## src/rtl/wave_capture.sv

```systemverilog
// Trigger-qualified capture buffer: waits for a masked match, stores DEPTH samples
// with their timestamps, then drains them oldest-first over a valid/ready port.
module wave_capture #(
  parameter int unsigned DW    = 8,
  parameter int unsigned SW    = 32,
  parameter int unsigned DEPTH = 16
) (
  input  logic          clk_i,
  input  logic          rst_i,
  input  logic          arm_i,
  input  logic          abort_i,
  input  logic [DW-1:0] trig_value_i,
  input  logic [DW-1:0] trig_mask_i,
  input  logic          sample_valid_i,
  input  logic [DW-1:0] sample_data_i,
  input  logic [SW-1:0] sample_stamp_i,
  output logic          rd_valid_o,
  input  logic          rd_ready_i,
  output logic [DW-1:0] rd_data_o,
  output logic [SW-1:0] rd_stamp_o,
  output logic [SW-1:0] trig_stamp_o,
  output logic          busy_o,
  output logic          done_o,
  output logic [15:0]   drop_cnt_o
);

  localparam int unsigned AW = $clog2(DEPTH);
  localparam logic [AW-1:0] LastIdx = AW'(DEPTH - 1);
  localparam logic [AW-1:0] PtrOne  = AW'(1);

  typedef enum logic [1:0] {StIdle, StArmed, StCapture, StReadout} state_e;

  state_e        state_q, state_d;
  logic [AW-1:0] wr_ptr_q, wr_ptr_d;
  logic [AW-1:0] rd_ptr_q, rd_ptr_d;
  logic [SW-1:0] trig_stamp_q, trig_stamp_d;
  logic [15:0]   drop_cnt_q, drop_cnt_d;
  logic          done_q, done_d;

  logic [DW-1:0] mem_data_q  [DEPTH];
  logic [SW-1:0] mem_stamp_q [DEPTH];

  logic          match;
  logic          wr_en;
  logic [AW-1:0] wr_addr;

  assign match = sample_valid_i && (((sample_data_i ^ trig_value_i) & trig_mask_i) == '0);

  always_comb begin
    state_d      = state_q;
    wr_ptr_d     = wr_ptr_q;
    rd_ptr_d     = rd_ptr_q;
    trig_stamp_d = trig_stamp_q;
    drop_cnt_d   = drop_cnt_q;
    done_d       = 1'b0;
    wr_en        = 1'b0;
    wr_addr      = wr_ptr_q;

    unique case (state_q)
      StIdle: begin
        if (arm_i) begin
          state_d    = StArmed;
          drop_cnt_d = '0;
        end
      end
      StArmed: begin
        if (match) begin
          wr_en        = 1'b1;
          wr_addr      = '0;
          wr_ptr_d     = PtrOne;
          trig_stamp_d = sample_stamp_i;
          state_d      = StCapture;
        end
      end
      StCapture: begin
        if (sample_valid_i) begin
          wr_en    = 1'b1;
          wr_ptr_d = wr_ptr_q + PtrOne;
          if (wr_ptr_q == LastIdx) begin
            state_d  = StReadout;
            rd_ptr_d = '0;
          end
        end
      end
      StReadout: begin
        if (sample_valid_i && (drop_cnt_q != 16'hFFFF)) begin
          drop_cnt_d = drop_cnt_q + 16'd1;
        end
        if (rd_ready_i) begin
          rd_ptr_d = rd_ptr_q + PtrOne;
          if (rd_ptr_q == LastIdx) begin
            state_d = StIdle;
            done_d  = 1'b1;
          end
        end
      end
      default: state_d = StIdle;
    endcase

    // Abort overrides every other event and leaves counters/stamp untouched.
    if (abort_i) begin
      state_d      = StIdle;
      wr_en        = 1'b0;
      done_d       = 1'b0;
      wr_ptr_d     = '0;
      rd_ptr_d     = '0;
      trig_stamp_d = trig_stamp_q;
      drop_cnt_d   = drop_cnt_q;
    end
  end

  always_ff @(posedge clk_i) begin
    if (rst_i) begin
      state_q      <= StIdle;
      wr_ptr_q     <= '0;
      rd_ptr_q     <= '0;
      trig_stamp_q <= '0;
      drop_cnt_q   <= '0;
      done_q       <= 1'b0;
    end else begin
      state_q      <= state_d;
      wr_ptr_q     <= wr_ptr_d;
      rd_ptr_q     <= rd_ptr_d;
      trig_stamp_q <= trig_stamp_d;
      drop_cnt_q   <= drop_cnt_d;
      done_q       <= done_d;
    end
  end

  // Buffer storage carries no reset; contents are only read after a full capture.
  always_ff @(posedge clk_i) begin
    if (wr_en && !rst_i) begin
      mem_data_q[wr_addr]  <= sample_data_i;
      mem_stamp_q[wr_addr] <= sample_stamp_i;
    end
  end

  assign rd_valid_o   = (state_q == StReadout);
  assign rd_data_o    = mem_data_q[rd_ptr_q];
  assign rd_stamp_o   = mem_stamp_q[rd_ptr_q];
  assign trig_stamp_o = trig_stamp_q;
  assign busy_o       = (state_q != StIdle);
  assign done_o       = done_q;
  assign drop_cnt_o   = drop_cnt_q;

endmodule

```

## config.mk

```make
export PLATFORM = asap7
export DESIGN_NAME = wave_capture
export DESIGN_NICKNAME = d
export VERILOG_FILES = /design/src/rtl/wave_capture.sv
export SDC_FILE = /design/constraint.sdc
export NUM_CORES = 1
export LEC_CHECK = 0
export BUFFER_PORTS_ARGS = -buffer_cell BUFx4_ASAP7_75t_R
export CORE_MARGIN = 1.2
export CORE_UTILIZATION = 62
export CORNER = TC
export CTS_CLUSTER_SIZE = 24
export DETAILED_ROUTE_END_ITERATION = 12
export PLACE_DENSITY = 0.84
export SLEW_MARGIN = 20
export SYNTH_ARGS = -nofsm -noshare
export SYNTH_HDL_FRONTEND = slang
export SYNTH_SLANG_ARGS = --single-unit
```

## constraint.sdc

```tcl
# times in ps, capacitances in fF
create_clock -name clk_i -period 470 [get_ports clk_i]
set_input_delay 94 -clock clk_i [delete_from_list [all_inputs] [get_ports clk_i]]
set_output_delay 94 -clock clk_i [all_outputs]
set_load 2 [all_outputs]
```

## asap7_excerpts/config.mk

```make
# From asap7/config.mk (excerpt)
# The design's config.mk overrides what is set with ?=.
export DONT_USE_CELLS          = *x1p*_ASAP7* *xp*_ASAP7*
export DONT_USE_CELLS          += SDF* ICG*
export IO_PLACER_H             ?= M4
export IO_PLACER_V             ?= M5
export MIN_ROUTING_LAYER       ?= M2
export MIN_CLK_ROUTING_LAYER   ?= M4
export MAX_ROUTING_LAYER       ?= M7
```

## asap7_excerpts/tech.lef

```lef
# From asap7/lef/asap7_tech_1x_201209.lef (excerpt)
LAYER M1
  TYPE ROUTING ;
  DIRECTION VERTICAL ;
  PITCH 0.036 ;
  WIDTH 0.018 ;
END M1
LAYER M2
  TYPE ROUTING ;
  DIRECTION HORIZONTAL ;
  WIDTH 0.018 ;
  PITCH 0.045 0.036 ;
END M2
LAYER M3
  TYPE ROUTING ;
  DIRECTION VERTICAL ;
  PITCH 0.036 ;
  WIDTH 0.018 ;
END M3
LAYER M4
  TYPE ROUTING ;
  DIRECTION HORIZONTAL ;
  PITCH 0.048 ;
  WIDTH 0.024 ;
END M4
LAYER M5
  TYPE ROUTING ;
  DIRECTION VERTICAL ;
  PITCH 0.048 ;
  WIDTH 0.024 ;
END M5
LAYER M6
  TYPE ROUTING ;
  DIRECTION HORIZONTAL ;
  PITCH 0.064 ;
  WIDTH 0.032 ;
END M6
LAYER M7
  TYPE ROUTING ;
  DIRECTION VERTICAL ;
  PITCH 0.064 ;
  WIDTH 0.032 ;
  TYPE ROUTING ;
  DIRECTION VERTICAL ;
END M7
# From asap7/lef/asap7sc7p5t_28_R_1x_220121a.lef (excerpt)
SITE asap7sc7p5t
  CLASS CORE ;
  SIZE 0.054 BY 0.270 ;
END asap7sc7p5t
```

## asap7_excerpts/setRC.tcl

```tcl
# From asap7/setRC.tcl (excerpt)
# Resistance in kohm and capacitance in fF, per um of wire. Final timing uses extracted values instead.
set_layer_rc -layer M2 -resistance 4.62311E-02 -capacitance 1.84542E-01
set_layer_rc -layer M3 -resistance 3.63251E-02 -capacitance 1.53955E-01
set_layer_rc -layer M4 -resistance 2.03083E-02 -capacitance 1.89434E-01
set_layer_rc -layer M5 -resistance 1.93005E-02 -capacitance 1.71593E-01
set_layer_rc -layer M6 -resistance 1.18619E-02 -capacitance 1.76146E-01
set_layer_rc -layer M7 -resistance 1.25311E-02 -capacitance 1.47030E-01
set_wire_rc -signal -resistance 3.23151E-02 -capacitance 1.73323E-01
set_wire_rc -clock -resistance 5.13971E-02 -capacitance 1.44549E-01
```

## asap7_excerpts/cells.lib

```liberty
/* Excerpt of the cell library that the flow read, with its values unchanged. It holds, for a
   selection of cell families, the type with the most instances after synthesis of run 1. It also
   covers part of the worst setup path after layout of run 1. Delay tables are given for some arcs
   of that path. Of an arc's conditions, only those that set its delay on the path are kept. All
   files have the units and conditions of the first. Other cells, attributes and tables are omitted.
   */
/* asap7/lib/NLDM/asap7sc7p5t_AO_RVT_TT_nldm_211120.lib.gz */
library (asap7sc7p5t_AO_RVT_TT_nldm_211120) {
  delay_model : table_lookup;
  capacitive_load_unit (1,ff);
  leakage_power_unit : "1pW";
  time_unit : "1ps";
  voltage_unit : "1V";
  input_threshold_pct_fall : 50;
  input_threshold_pct_rise : 50;
  nom_temperature : 25;
  nom_voltage : 0.7;
  output_threshold_pct_fall : 50;
  output_threshold_pct_rise : 50;
  slew_lower_threshold_pct_fall : 10;
  slew_lower_threshold_pct_rise : 10;
  slew_upper_threshold_pct_fall : 90;
  slew_upper_threshold_pct_rise : 90;
  operating_conditions (PVT_0P7V_25C) {
    process : 1;
    temperature : 25;
    voltage : 0.7;
  }
  lu_table_template (delay_template_7x7_x1) {
    variable_1 : input_net_transition;
    variable_2 : total_output_net_capacitance;
  }
  cell (AO21x1_ASAP7_75t_R) {
    area : 0.08748;
    leakage_power () {
      value : 121.333;
    }
    pin (Y) {
      direction : output;
      function : "(A1 * A2) + (B)";
      timing () {
        related_pin : "B";
        timing_sense : positive_unate;
        timing_type : combinational;
        when : "(!A1 * A2)";
        cell_fall (delay_template_7x7_x1) {
          index_1 ("5, 10, 20, 40, 80, 160, 320");
          index_2 ("0.72, 1.44, 2.88, 5.76, 11.52, 23.04, 46.08");
          values ( \
            "20.81, 23.8612, 29.1279, 38.7999, 57.5879, 94.9455, 169.559", \
            "22.0584, 25.1099, 30.3734, 40.0511, 58.8442, 96.2096, 170.819", \
            "24.6174, 27.6486, 32.9208, 42.6057, 61.4042, 98.7667, 173.379", \
            "28.9417, 32.0751, 37.433, 47.1668, 65.987, 103.329, 177.942", \
            "35.149, 38.4277, 43.9538, 53.8348, 72.8262, 110.203, 184.794", \
            "44.1108, 47.6239, 53.3742, 63.4855, 82.4563, 120.003, 194.66", \
            "57.3373, 61.3034, 67.5283, 77.9373, 96.9572, 134.506, 209.271" \
          );
        }
      }
    }
    pin (A1) {
      direction : input;
      capacitance : 0.556025;
    }
    pin (A2) {
      direction : input;
      capacitance : 0.57002;
    }
    pin (B) {
      direction : input;
      capacitance : 0.570737;
    }
  }
}
/* asap7/lib/NLDM/asap7sc7p5t_INVBUF_RVT_TT_nldm_220122.lib.gz */
library (asap7sc7p5t_INVBUF_RVT_TT_nldm_211120) {
  lu_table_template (delay_template_7x7_x1) {
    variable_1 : input_net_transition;
    variable_2 : total_output_net_capacitance;
  }
  cell (BUFx10_ASAP7_75t_R) {
    area : 0.20412;
    pin (Y) {
      direction : output;
      function : "A";
      timing () {
        related_pin : "A";
        timing_sense : positive_unate;
        timing_type : combinational;
        cell_rise (delay_template_7x7_x1) {
          index_1 ("5, 10, 20, 40, 80, 160, 320");
          index_2 ("5.76, 11.52, 23.04, 46.08, 92.16, 184.32, 368.64");
          values ( \
            "19.7543, 22.9101, 28.3216, 38.2094, 57.3799, 95.3904, 171.286", \
            "21.4268, 24.5801, 29.9864, 39.885, 59.0502, 97.078, 172.979", \
            "24.9886, 28.1147, 33.5254, 43.3769, 62.5371, 100.559, 176.467", \
            "31.2305, 34.4001, 39.7424, 49.6565, 68.8049, 106.845, 182.744", \
            "39.9578, 43.2775, 48.8141, 58.7507, 77.9199, 115.952, 191.761", \
            "51.815, 55.4452, 61.2113, 71.3263, 90.4453, 128.637, 204.205", \
            "66.8494, 71.0219, 77.3301, 87.8187, 106.78, 144.551, 220.366" \
          );
        }
      }
    }
    pin (A) {
      direction : input;
      capacitance : 1.20694;
    }
  }
  cell (INVx1_ASAP7_75t_R) {
    area : 0.04374;
    leakage_power () {
      value : 51.1588;
    }
    pin (Y) {
      direction : output;
      function : "!A";
    }
    pin (A) {
      direction : input;
      capacitance : 0.619928;
    }
  }
}
/* asap7/lib/NLDM/asap7sc7p5t_OA_RVT_TT_nldm_211120.lib.gz */
library (asap7sc7p5t_OA_RVT_TT_nldm_211120) {
  cell (OA21x2_ASAP7_75t_R) {
    area : 0.10206;
    leakage_power () {
      value : 177.822;
    }
    pin (Y) {
      direction : output;
      function : "(A1 * B) + (A2 * B)";
    }
    pin (A1) {
      direction : input;
      capacitance : 0.554684;
    }
    pin (A2) {
      direction : input;
      capacitance : 0.584891;
    }
    pin (B) {
      direction : input;
      capacitance : 0.572654;
    }
  }
}
/* asap7/lib/NLDM/asap7sc7p5t_SEQ_RVT_TT_nldm_220123.lib */
library (asap7sc7p5t_SEQ_RVT_TT_nldm_220123) {
  cell (DFFHQNx1_ASAP7_75t_R) {
    area : 0.2916;
    leakage_power () {
      value : 229.737;
    }
    pin (QN) {
      direction : output;
      function : "IQN";
    }
    pin (CLK) {
      direction : input;
      capacitance : 0.474736;
    }
    pin (D) {
      direction : input;
      capacitance : 0.558822;
    }
    ff (IQN,IQNN) {
      clocked_on : "CLK";
      next_state : "!D";
    }
  }
}
/* asap7/lib/NLDM/asap7sc7p5t_SIMPLE_RVT_TT_nldm_211120.lib.gz */
library (asap7sc7p5t_SIMPLE_RVT_TT_nldm_211120) {
  cell (NAND2x1_ASAP7_75t_R) {
    area : 0.08748;
    leakage_power () {
      value : 91.2355;
    }
    pin (Y) {
      direction : output;
      function : "(!A) + (!B)";
    }
    pin (A) {
      direction : input;
      capacitance : 0.990183;
    }
    pin (B) {
      direction : input;
      capacitance : 0.990331;
    }
  }
}
```

After elaboration in Yosys (flattened, before gate mapping)
Memory sizes are Yosys's and may differ from the RTL's. A register that Yosys moved wholly into a read port is not among the register bits.
Index checks and enable logic that the tools add are counted.
Operators by class
  $add $sub $neg: 3
  eq/ne operators: 13
  mux-type cells: 30
  bitwise operators: 5
  reductions and logical operators: 17
Operator list (count)
  $mux W4: 11
  $mux W16: 2
  $pmux W16 S2: 1
  $add A16 B1 Y16 const B: 1
  $ne A16 B16 Y1 const B: 1
  $pmux W4 S2: 2
  $mux W2: 6
  $add A4 B1 Y4 const B: 2
  $and A8 B8 Y8: 1
  $eq A4 B4 Y1 const B: 2
  $logic_not A8 Y1: 1
  $ne A2 B2 Y1 const B: 4
  $pmux W2 S4: 1
  $reduce_and A4 Y1: 2
  $reduce_bool A2 Y1: 4
  $xor A8 B8 Y8: 1
  $mux W1: 6
  $ne A2 B1 Y1 const B: 3
  $reduce_and A3 Y1: 2
  $reduce_and A6 Y1: 1
  $eq A2 B2 Y1 const B: 2
  $reduce_or A4 Y1: 1
  $logic_and A1 B1 Y1: 3
  $not A1 Y1: 3
  5 further kinds: 5
Storage, ports and cells
  register bits after elaboration: 59
  bits in writable memories: 640
  input port bits: 62
  output and inout port bits: 91
  word-level logic and storage cells: 76
  memories: 2
Memories
  mem_stamp_q: words 16, width 32, read ports 1, clocked after Yosys merged registers in 1, write ports 1, RTL line 41  | logic [SW-1:0] mem_stamp_q [DEPTH];
  mem_data_q: words 16, width 8, read ports 1, clocked after Yosys merged registers in 1, write ports 1, RTL line 40  | logic [DW-1:0] mem_data_q [DEPTH];

Logic depth before layout (Yosys ltp)
Gate-level depths: netlist of run 1.
  depth after elaboration: 10
  depth in mapped cells: 10
  gate-level depth less buffers: 7

Least setup slack after synthesis of run 1
Ideal clock, no wire load.
  path kind: reg2out
  start point: register (tool-made name)
  end point: output rd_stamp_o[22]
  data arrival time: 278.4 ps
  required time: 376.0 ps
  path slack: 97.6 ps
  stages on the path, launching flop included: 9
  buffers on the path: 3
  cell sequence: DFFHQNx1 > BUFx2 > INVx1 > BUFx2 > BUFx2 > OA211x2 > OR3x1 > AND3x1 > OR2x2
RTL lines
  end, declared: RTL line 20  | output logic [SW-1:0] rd_stamp_o,

Use of the excerpt's cells after synthesis of run 1
Instances and area
  DFFHQNx1: count 703, area of all instances 204.995 µm²
  NAND2x1: count 590, area of all instances 51.613 µm²
  OA21x2: count 568, area of all instances 57.970 µm²
  INVx1: count 414, area of all instances 18.108 µm²
  AO21x1: count 396, area of all instances 34.642 µm²
  types not in the excerpt (28): count 1250, area of all instances 118.944 µm²
  all cells: count 3921, area of all instances 486.272 µm²

Cell delays on the worst setup path of the routed design of run 1
Extracted parasitics: loads include the wires, and delays are computed at the effective capacitance, not at the whole load.
Launch
  path kind: reg2out
  clock arrival at the launching flip-flop: 94.3 ps
Arcs
  DFFHQNx3: arc CLK -> QN, edges rise -> rise, input wire delay 0.0 ps, input slew 17.3 ps, fanout 2, load capacitance 4.02 fF, cell delay 71.6 ps, output arrival 166.0 ps
  BUFx12f: arc A -> Y, edges rise -> rise, input wire delay 0.1 ps, input slew 32.5 ps, fanout 8, load capacitance 17.35 fF, cell delay 26.3 ps, output arrival 192.4 ps
  BUFx10: arc A -> Y, edges rise -> rise, input wire delay 5.5 ps, input slew 26.6 ps, fanout 7, load capacitance 14.82 fF, cell delay 31.0 ps, output arrival 228.9 ps
  BUFx12f: arc A -> Y, edges rise -> rise, input wire delay 1.1 ps, input slew 21.6 ps, fanout 15, load capacitance 13.75 fF, cell delay 23.0 ps, output arrival 253.0 ps
  NAND2x1: arc B -> Y, edges rise -> fall, input wire delay 3.6 ps, input slew 19.9 ps, fanout 1, load capacitance 0.52 fF, cell delay 9.4 ps, output arrival 266.0 ps
  OA211x2: arc C -> Y, edges fall -> fall, input wire delay 0.0 ps, input slew 10.2 ps, fanout 1, load capacitance 0.65 fF, cell delay 36.5 ps, output arrival 302.6 ps
  OR3x1: arc C -> Y, edges fall -> fall, input wire delay 0.0 ps, input slew 12.7 ps, fanout 1, load capacitance 1.08 fF, cell delay 31.4 ps, output arrival 334.0 ps
  AND3x1: arc B -> Y, edges fall -> fall, input wire delay 0.1 ps, input slew 15.1 ps, fanout 1, load capacitance 1.08 fF, cell delay 19.4 ps, output arrival 353.5 ps
  AO21x1: arc B -> Y, edges fall -> fall, input wire delay 0.2 ps, input slew 13.9 ps, fanout 1, load capacitance 0.86 fF, cell delay 23.6 ps, output arrival 377.3 ps
  BUFx4: arc A -> Y, edges fall -> fall, input wire delay 0.1 ps, input slew 10.9 ps, fanout 1, load capacitance 2.25 fF, cell delay 27.4 ps, output arrival 404.8 ps
At the end point
  data arrival time: 405.0 ps
  required time: 376.0 ps
  path slack: -29.0 ps

==> results.md, run 1 <==
- The run finished, with violations left.
- The checks that failed: setup timing.
- The synthesized netlist contains 33 unique library cells.
- In this run the power spent charging and discharging nets is 747 µW.
- Clock-pin slew was measured on the worst setup and hold paths at 17 ps.
- The TritonCTS clock tree is built.
- In this design, the critical path's most frequently occurring cell is BUFx12f.
- Walking the worst path, the cells encountered are BUFx12f > BUFx10 > BUFx12f > NAND2x1 > OA211x2 > OR3x1 > AND3x1 > AO21x1 > BUFx4.
- The global-route wire length before repair is 16.9 mm.
- After synthesis, the largest area contributor takes up 42.2% of total cell area.
- The via count of the first global-routing pass is 30,600.
- The maximum clock frequency is 2.00 GHz.
- STA classifies the critical path endpoint as an output port.
- The die covers 924 µm².
- The die height is 30.4 µm.
- By area the synthesized netlist is led by DFFHQNx1 42%, OA21x2 12%, NAND2x1 11%.
- For this block, the initial DRC count from the detailed router was 1,018.
- The TritonCTS buffer count is 39.
- Once routing completed, OpenROAD measured the worst setup slack at -29.0 ps.
- After synthesis the cells add up to 486 µm².
- The number of hold violations in the final report was 0.
- For this run, the register share of the synthesized area comes to 42.2%.
- The required time at the worst-slack endpoint is 376 ps.
- Dividing the detail-routed via count by the number of cells gives 8.51.
- CTS built an H-tree with a depth of 2.
- The total core area is 776 µm².
- The critical setup path kind is register to output port.
- Dividing the detail-routed wire length by the instance count gives 2.78 µm.
- Per report_power, the combinational group accounts for 6.7% of the total.
- Measured on the finished design, the core utilization comes to 67.9%.
- The remaining number of nets flagged by the antenna check after routing is 0.
- The detailed placer's ending HPWL is 6.53 mm.
- The number of remaining DRC errors is 0.
- The repair_antennas step left the layout with diodes totalling 0.
- The shortest clock period the worst path allows after layout is 499 ps.
- Cell internal power was estimated by the tool at 2.60 mW.
- Synthesis inferred 703 register bits.
- The total grt overflow is 0.
- The total nets after synthesis is 3,983.
- The number of warnings reported in the yosys synthesis log is 1.
- Registers are responsible for 54.4% of the overall power.
- The cell leakage power is 627 nW.
- Of the available clock period, the critical path in the final layout requires 106%.
- Input and output buffers added on the ports amount to 152.
- The overall routed net length is 11.7 mm.
- Setup repair after global routing could not meet its margin everywhere.
- Per report_power, the clock group accounts for 38.9% of the total.
- For the final routed database, the setup TNS stands at -925 ps.
- The slowest stage cell on the critical path is DFFHQNx3.
- The path type of the worst min-delay path is primary input to register.
- The overall die width is 30.4 µm.
- The first detailed-routing pass ran for 4 iterations.
- The growth of design area from synthesis to finish is 8.43%.
- Entering global routing, the biggest net connects 81 pins.
- In the final layout, flip-flops and latches occupy 205 µm².
- Clock skew on the completed layout was measured at 12.5 ps.
- The worst pin sits at a relative slew slack of 39.7%.
- The initial standard-cell utilization of the core is 62.6%.
- The final weighted congestion in routability-driven placement is 0.561.
- Counting flops with an async set or reset pin after synthesis yields a share of 0%.
- In this run switching power makes up 22.3% of total power.
- The post-synthesis area per instance is 0.124 µm².
- Along the worst path, the maximum fanout reaches 15.
- The data arrival time of the critical path is 405 ps.
- The later pin in the worst-skew pair is clocked with a latency of 99 ps.
- The multi-input gate area in the final layout is 235 µm².
- The final setup violation count is 40.
- In the final layout, the share of cells above drive strength 1 is 36.5%.
- Counting every instance in the synthesized netlist gives 3,921.
- The library cell with the highest instance count after synthesis is DFFHQNx1.
- Counting every sink on the clock net gives 703.
- VDD sags by at most 3.70 mV.
- Global routing used 14.2% of the available tracks.
- The filler cells instantiated in the layout total 3,831.
- The worst-margin pin slew is 193 ps.
- The number of core rows is 103.
- The total via count after detailed routing is 35,700.
- The tree is rooted in a BUFx8.
- The longest individual stage delay on the worst path is 72 ps.
- For this run, the leading register cell type out of synthesis is DFFHQNx1.
- The number of nets in the final layout is 3,975.
- STA classifies the critical path startpoint as a register.
- The deepest clock path buffer count is 3.
- The count of final max-slew check failures is 0.
- The power density relative to cell area is 6350 nW/µm².
- During I/O placement, the number of pins put on the boundary was 153.
- The commonest cells after synthesis are 703 x DFFHQNx1, 590 x NAND2x1, 568 x OA21x2, 414 x INVx1, 396 x AO21x1.
- The largest area contributor in the netlist is DFFHQNx1.
- The reported max-cap violation count is 0.
==> logic make-up (layout without fill, tap and decap cells) <==
group	Yosys count	count (layout)	synth area share (%)
AOI/OAI and AO/OA	1343	1343	28.2
and+or+nand+nor	1084	1084	19.7
buffers and inverters	783	804	9.66
DFF	703	703	42.2
xor gates and xnor gates	8	8	0.264
==> flip-flops by register name, indices dropped and copies added, names as in the netlist, named ones only <==
register      count
done_o            1
trig_stamp_o     32
mem_data_q      128
drop_cnt_o       16
state_q           2
mem_stamp_q     512
wr_ptr_q          4
rd_ptr_q          4
==> what timing repair did <==
item                                    CTS  global route
setup buffers                            10             7
endpoints found under the setup margin   40            40
cloned                                   19            36
hold buffers                              0             0
pin swaps                                14            67
gates resized for setup                 103           115
==> final timing paths <==
path	from	end	slack (ps)	cells after the start
setup reg to reg	state_q[1]	mem_stamp_q[14][19]	50	7
hold reg to reg	drop_cnt_o[15]	drop_cnt_o[15]	64	1
hold / removal	rst_i	drop_cnt_o[2]	19	2
setup / recovery	register	rd_data_o[5]	-29	9
==> power groups by stage <==
stage / logic, mW / registers, mW / clock network [mW]
after floorplan: 0.155 / 1.88 / 0
final: 0.223 / 1.82 / 1.30
after detailed placement: 0.216 / 1.88 / 0
after CTS: 0.219 / 1.83 / 1.30
after global placement: 0.215 / 1.88 / 0
after global routing: 0.232 / 1.82 / 1.34
==> area by class of cell <==
type                       instances  share of cell area, %
timing repair buffer             318                   8.51
sequential                       703                   38.9
clock buffer                      63                   2.88
clock inverter                     7                  0.171
timing repair inverter             1                 0.0166
tap                              258                   1.43
multi-input combinational       2435                   44.6
inverter                         415                   3.50
==> critical path: cells and delay by family, from the launching register on <==
family,cells,cell delay [ps]
buffers and inverters,4,108
DFF,1,72
and+or+nand+nor,3,60
AOI/OAI and AO/OA,2,60
==> per-layer routing <==
metal	up-vias	global-route usage [%]	routed length, µm
M1	13000	-	-
M2	19500	34.6	3910
M3	2974	29.1	5670
M4	216	3.30	1870
M5	4	2.00	226
M6	0	0	2
M7	-	0	0
==> stage by stage <==
stage                     cells  instance area [µm²]  power, mW  hold slack [ps]  setup WS [ps]
after floorplan            3921                  486       2.04             58.2           97.6
after global placement     4063                  493       2.10             62.4           49.7
after detailed placement   4063                  493       2.10             61.9           46.2
after CTS                  4161                  518       3.34             11.2          -29.8
after global routing       4200                  527       3.40             14.0          -39.8
final                      4200                  527       3.35             18.9          -29.0
==> cells in the final DEF, fill, tap and decap left out, types with 7 or more instances in the layout <==
master and n:
DFFHQNx1 699, NAND2x1 575, OA21x2 568, INVx1 410
AO21x1 395, OA211x2 348, OR3x1 195, BUFx4 132
AND3x1 100, OR2x2 79, NOR2x1 75, BUFx6f 57
BUFx3 48, BUFx16f 46, BUFx12f 37, BUFx4f 31
NAND2x2 20, AND2x2 13, OAI21x1 11, AOI21x1 11
BUFx8 10, BUFx10 10, AND4x1 8, XOR2x2 8
OR4x1 7
Note: power is estimated with default switching activity, not from simulation.
==> run 2: changes to the inputs <==
--- a/config.mk
+++ b/config.mk
@@ -6,12 +6,13 @@
 export NUM_CORES = 1
 export LEC_CHECK = 0
 export BUFFER_PORTS_ARGS = -buffer_cell BUFx4_ASAP7_75t_R
-export CORE_MARGIN = 1.2
-export CORE_UTILIZATION = 62
+export CORE_ASPECT_RATIO = 0.9
+export CORE_MARGIN = 1.5
+export CORE_UTILIZATION = 53
 export CORNER = TC
 export CTS_CLUSTER_SIZE = 24
 export DETAILED_ROUTE_END_ITERATION = 12
-export PLACE_DENSITY = 0.84
+export PLACE_DENSITY = 0.74
 export SLEW_MARGIN = 20
 export SYNTH_ARGS = -nofsm -noshare
 export SYNTH_HDL_FRONTEND = slang
==> results.md, run 2 (synthesis results as in run 1) <==
- Global routing used 23.7% of the available M3 tracks.
- The final layout contains routed wiring with a total length of 12.1 mm.
- The signal on the critical path passes through BUFx6f > INVx6 > BUFx16f > OA211x2 > OR3x1 > AND3x1 > OR2x2 > BUFx4.
- The deepest clock path buffer count is 3.
- The via count of the first global-routing pass was 30,200.
- The library cell used most frequently in the layout, excluding fill and tap cells, is DFFHQNx1.
- The TritonCTS clock tree is built.
- STA classifies the critical path endpoint as an output port.
- After detailed routing, the number of vias per cell comes to 8.46.
- Of all nets on the critical path, the largest fanout is 51.
- The number of remaining DRC errors is 0.
- The required time at the worst-slack endpoint is 376 ps.
- Global routing consumed, over all layers together, 12.5% of the routing resources.
- The number of core rows is 105.
- The die height is 31.7 µm.
- The maximum level of the CTS H-tree is 2.
- The initial standard-cell utilization of the core is 53.7%.
- The count of final max-slew check failures is 0.
- The worst setup skew after layout is 15.6 ps.
- Clock latency on the worst-skew pair, taken at its later pin, is 104 ps.
- The growth of design area from synthesis to finish is 8.91%.
- The number of hold violations in the final report is 0.
- The checks that failed: setup timing.
- The final worst setup slack is -38.9 ps.
- In the final layout, the share of cells above drive strength 1 is 36.4%.
- Summed over all nets, the half-perimeter wirelength after detailed placement is 6.75 mm.
- The clock sink total is 703.
- The cell leakage power is 634 nW.
- The reported max-cap violation count is 0.
- For this design, the slowest cell found on the critical path is DFFHQNx3.
- More flip-flops sit in one register than any other, and that register is mem_stamp_q.
- The I/O pin total is 153.
- The worst hold path belongs to the class primary input to register.
- The completed layout was analyzed and its total power is 3.42 mW.
- After clock tree synthesis, the clock-pin slew on the worst setup and hold paths is 18 ps.
- STA classifies the critical path startpoint as a register.
- The maximum clock frequency is 1.96 GHz.
- The global-route wire length before repair is 17.6 mm.
- The worst setup path is of the register to output port kind.
- Hold repair after CTS inserted 0 buffers.
- For this block, the via count after detailed routing is 35,600.
- Clock tree synthesis inserted a total of 39 buffers.
- The remaining number of nets flagged by the antenna check after routing is 0.
- The number of port buffers is 152.
- Entering global routing, the biggest net connects 64 pins.
- For the worst setup path, the data arrival time is 415 ps.
- The count of cells in the finished layout, fillers not included, comes to 4,210.
- Measured against its own limit, the worst slew margin works out to 48.3%.
- For the pin with the worst max-slew slack, the measured transition is 165 ps.
- In this run the standard cell core region covers 905 µm².
- The congestion estimate from routability-driven global placement came to 0.559.
- The maximum vdd drop is 5.04 mV.
- Global routing used 3.23% of the available M4 tracks.
- The run finished, with violations left.
- Dividing the detail-routed wire length by the instance count gives 2.87 µm.
- For this run, global-route usage on M2 was measured as 32.7%.
- The die covers 1110 µm².
- Before antenna repair, the detailed router went through 6 iterations.
- The total grt overflow is 0.
- The power density relative to cell area is 6450 nW/µm².
- Leaving out fill and tap cells, the most frequent cells in the layout are 699 x DFFHQNx1, 586 x NAND2x1, 568 x OA21x2, 410 x INVx1, 394 x AO21x1.
- The number of antenna diodes is 0.
- The detailed router's first-iteration violation count is 888.
- Setup repair after global routing could not meet its margin everywhere.
- For this run, the slowest stage of the critical path takes 80 ps.
- The final clock period utilization by the worst path is 108%.
- The flip-flop count of the largest register, all copies and words added is 512.
- Summing all non-filler instances in the final layout gives an area of 530 µm².
- Setup violations remaining at the end of the flow were counted as 40.
- The standard cell area after detailed placement is 494 µm².
- The clock root buffer master is BUFx8.
- In the final design database the tool counted 3,981 nets.
- Subtracting the final worst setup slack from the clock period gives 509 ps.
- The overall die width is 34.9 µm.
- The layer with the highest usage is M2.
- The number of placed instances with taps included is 4,075.
- The worst register-to-register path has a setup slack of 67 ps.
run 2: worst max-delay path, delay by kind of cell (launching register included):
family / cells / cell delay, ps
AOI/OAI and AO/OA: 1 / 53
buffers and inverters: 4 / 87
DFF: 1 / 80
and+or+nand+nor: 3 / 74
run 2: final cells by class:
| type | instances | area, µm² |
|---|---|---|
| timing repair buffer | 325 | 46.7 |
| fill | 4688 | 375 |
| tap | 263 | 7.67 |
| inverter | 415 | 18.3 |
| clock inverter | 8 | 1.27 |
| clock buffer | 61 | 16.0 |
| sequential | 703 | 205 |
| multi-input combinational | 2435 | 235 |
run 2: what timing repair did:
action | in CTS | in global routing
resized for setup | 138 | 62
cloned | 32 | 14
endpoints found under the setup margin | 40 | 40
endpoints found under the hold margin | 0 | 0
setup buffers | 13 | 7
pin swaps | 23 | 23
run 2: where the power goes:
part | total, mW | switching, mW | internal (mW)
sequential | 1.82 | 0.0186 | 1.80
combinational | 0.229 | 0.0986 | 0.130
clock | 1.36 | 0.644 | 0.720
total | 3.42 | 0.762 | 2.65
run 2: path summary, 6_finish.rpt:
| kind | startpoint | to | cells after the start |
|---|---|---|---|
| worst max-delay path | register | rd_stamp_o[12] | 8 |
| worst min-delay path | rst_i | drop_cnt_o[2] | 2 |
| worst max register to register | state_q[1] | mem_stamp_q[14][18] | 7 |
| worst min register to register | drop_cnt_o[15] | drop_cnt_o[15] | 1 |
run 2: metrics by stage:
stage | utilization [%] | setup TNS, ps | hold WS [ps] | setup slack (ps)
after detailed placement | 54.6 | 0 | 61.5 | 32.9
after global routing | 58.5 | -1699 | 8.51 | -56.6
after floorplan | - | 0 | 58.2 | 97.6
after global placement | 54.6 | 0 | 62.2 | 42.0
after CTS | 58.0 | -1087 | 11.0 | -32.6
final | 58.5 | -1154 | 16.8 | -38.9
run 2: routing by layer:
layer / vias to the layer above / routed length [µm]
M1: 13100 / -
M2: 19600 / 4650
M3: 2780 / 5380
M4: 182 / 1860
M5: 4 / 207
M6: 0 / 3
M7: - / 0
==> run 3: changes to the inputs <==
--- a/config.mk
+++ b/config.mk
@@ -7,12 +7,12 @@
 export LEC_CHECK = 0
 export BUFFER_PORTS_ARGS = -buffer_cell BUFx4_ASAP7_75t_R
 export CORE_ASPECT_RATIO = 0.9
-export CORE_MARGIN = 1.5
+export CORE_MARGIN = 1
 export CORE_UTILIZATION = 53
 export CORNER = TC
 export CTS_CLUSTER_SIZE = 24
 export DETAILED_ROUTE_END_ITERATION = 12
-export PLACE_DENSITY = 0.74
+export PLACE_DENSITY = 0.72
 export SLEW_MARGIN = 20
 export SYNTH_ARGS = -nofsm -noshare
 export SYNTH_HDL_FRONTEND = slang
==> results.md, run 3 (synthesis results as in run 1) <==
- Max-cap violations in this run came to 0.
- The cell leakage power is 621 nW.
- Timing would allow up to 1.94 GHz.
- The floorplan step defined a die boundary enclosing 1040 µm².
- Measured on the finished design, the core utilization comes to 57.6%.
- The I/O pin total is 153.
- The critical setup path kind is register to output port.
- The first detailed-routing pass ran for 4 iterations.
- Using the TritonRoute via totals, the vias-per-cell ratio works out to 8.46.
- The hold buffer count at CTS is 0.
- Leaving out fill and tap cells, the most frequent cell in the layout is DFFHQNx1.
- Setup repair after global routing could not meet its margin everywhere.
- The register with the most flip-flops in the layout has 512 of them.
- The first global-routing pass estimated 17.4 mm of wire.
- The critical path capture point type is an output port.
- After routing the design area is 525 µm².
- In this run the worst setup path terminates at rd_stamp_o[25].
- The startpoint of the worst-slack reg-to-reg timing path is state_q[1].
- The required time at the worst-slack endpoint is 376 ps.
- The via count of the first global-routing pass is 30,300.
- The detailed router's first-iteration violation count is 785.
- The slowest stage cell on the critical path is DFFHQNx3.
- The setup slack on the worst flop-to-flop path is 59 ps.
- The number of antenna diodes is 0.
- The initial standard-cell utilization of the core is 53.3%.
- The final critical path takes up 110% of the cycle.
- Routability-driven placement finished with a final weighted congestion of 0.556.
- Leaving out fill and tap cells, the most frequent cells in the layout are 699 x DFFHQNx1, 588 x NAND2x1, 568 x OA21x2, 410 x INVx1, 395 x AO21x1.
- The overall die width is 33.9 µm.
- Setup slack on the critical path of the routed design comes to -45.4 ps.
- The final route contains 35,600 vias.
- The path type of the worst min-delay path is primary input to register.
- In the routed design, unresolved DRC markers number 0.
- Walking the worst path, the cells encountered are BUFx6f > BUFx16f > OA211x2 > OR3x1 > AND3x1 > OR2x2 > BUFx4.
- Summed over all nets, wire length on M3 after detailed routing comes to 5.40 mm.
- The longest individual stage delay on the worst path is 73 ps.
- The final setup violation count is 40.
- After global routing the overflow that remains totals 0.
- Headroom to the max-slew limit came out at 29.9%.
- The clock sink total is 703.
- Cells with a size suffix above 1 make up 36.2% of the layout.
- The TritonCTS buffer count is 38.
- The clock network latency to the later pin of the worst-skew pair is 100 ps.
- The wire-length estimate of the detail-placed layout is 6.86 mm.
- The standard cell area after detailed placement is 494 µm².
- In the global route stage, overall resource usage came out at 13.2%.
- The total core area is 912 µm².
- At the pin with the least slew margin, the transition time is 224 ps.
- After the last flow step, the layout net total stands at 3,977.
- In this run the number of H-tree levels came out at 2.
- The register with the most flip-flops is mem_stamp_q.
- The run finished, with violations left.
- The smallest clock period supported by the final layout is computed as 515 ps.
- The routed wirelength normalized by instance count is 2.85 µm.
- The number of port buffers is 152.
- The remaining number of nets flagged by the antenna check after routing is 0.
- The number of cells on the worst reg-to-reg path is 8.
- VDD sags by at most 3.75 mV.
- The total negative slack is -960 ps.
- Entering global routing, the biggest net connects 72 pins.
- Clock skew on the completed layout was measured at 12.8 ps.
- The initialized floorplan defines 106 standard-cell rows.
- The power density relative to cell area is 6350 nW/µm².
- TritonCTS built the clock tree.
- The register clock-pin slew on the reported worst setup and hold paths is 19 ps.
- The number of hold violations in the final report is 0.
- The die is 30.7 µm tall.
- The final layout contains routed wiring with a total length of 12.0 mm.
- The total M4 wirelength after detailed routing is 1.65 mm.
- The wire length on M2 is 4.72 mm.
- The data arrival time of the critical path is 421 ps.
- The growth of design area from synthesis to finish is 7.97%.
- The clock root buffer master is BUFx8.
- The maximum net fanout on the critical path is 63.
- The critical register-to-register path endpoint is mem_stamp_q[6][25].
- The checks that failed: setup timing.
- The clock passes through at most 3 buffers.
- The count of final max-slew check failures is 0.
- STA classifies the critical path startpoint as a register.
-- run 3: changes by cell type in the layout (fill, tap and decap cells not counted), sizes merged --
cell     before  now
BUF         386  381
CKINVDC       2    0
INV         421  422
-- run 3: worst min-delay path by stage --
stage,startpoint,end,slack [ps],cells after the start
final,rst_i,drop_cnt_o[2],17,2
after global placement,drop_cnt_o[15],drop_cnt_o[15],62,1
after CTS,rst_i,drop_cnt_o[2],14,2
after global routing,rst_i,drop_cnt_o[2],14,2
after detailed placement,drop_cnt_o[15],drop_cnt_o[15],61,1
after floorplan,drop_cnt_o[15],drop_cnt_o[15],58,1
-- run 3: layer usage --
| metal | track usage, % | share of wire, % |
|---|---|---|
| M2 | 34.9 | 39 |
| M3 | 25.2 | 45 |
| M4 | 2.69 | 14 |
| M5 | 1.72 | 1.7 |
| M6 | 0 | 0.025 |
| M7 | 0 | 0 |
-- run 3: through the flow --
| stage | total power, mW | hold WS, ps | cells | setup slack, ps |
|---|---|---|---|---|
| global route | 3.39 | 13.7 | 4207 | -39.9 |
| detailed placement | 2.10 | 61.5 | 4083 | 46.1 |
| floorplan | 2.04 | 58.2 | 3921 | 97.6 |
| finish | 3.34 | 17.4 | 4207 | -45.4 |
| CTS | 3.34 | 14.1 | 4190 | -29.5 |
| global placement | 2.10 | 61.9 | 4083 | 44.8 |
-- run 3: critical path, delay by kind of cell, from the launching register on --
kind	cells	cell delay, ps
buffers and inverters	3	86
AND/OR/NAND/NOR	3	75
flip-flops	1	73
AO/OA/AOI/OAI	1	53
-- run 3: layout make-up --
| cell class | count | area, µm² |
|---|---|---|
| inverter | 415 | 18.3 |
| clock buffer | 59 | 15.0 |
| timing repair buffer | 322 | 43.8 |
| multi-input combinational | 2435 | 234 |
| fill | 4665 | 387 |
| clock inverter | 7 | 0.627 |
| tap | 266 | 7.76 |
| sequential | 703 | 205 |
-- run 3: what timing repair did --
action / in CTS / in global routing
pin swaps: 11 / 18
setup endpoints to repair: 40 / 40
setup buffers: 11 / 4
cloned: 30 / 13
gates resized for setup: 159 / 31
-- run 3: report_power, final --
group | total [mW] | switching [mW] | internal (mW)
Combinational | 0.224 | 0.0963 | 0.127
Sequential | 1.82 | 0.0186 | 1.80
Clock | 1.29 | 0.622 | 0.668
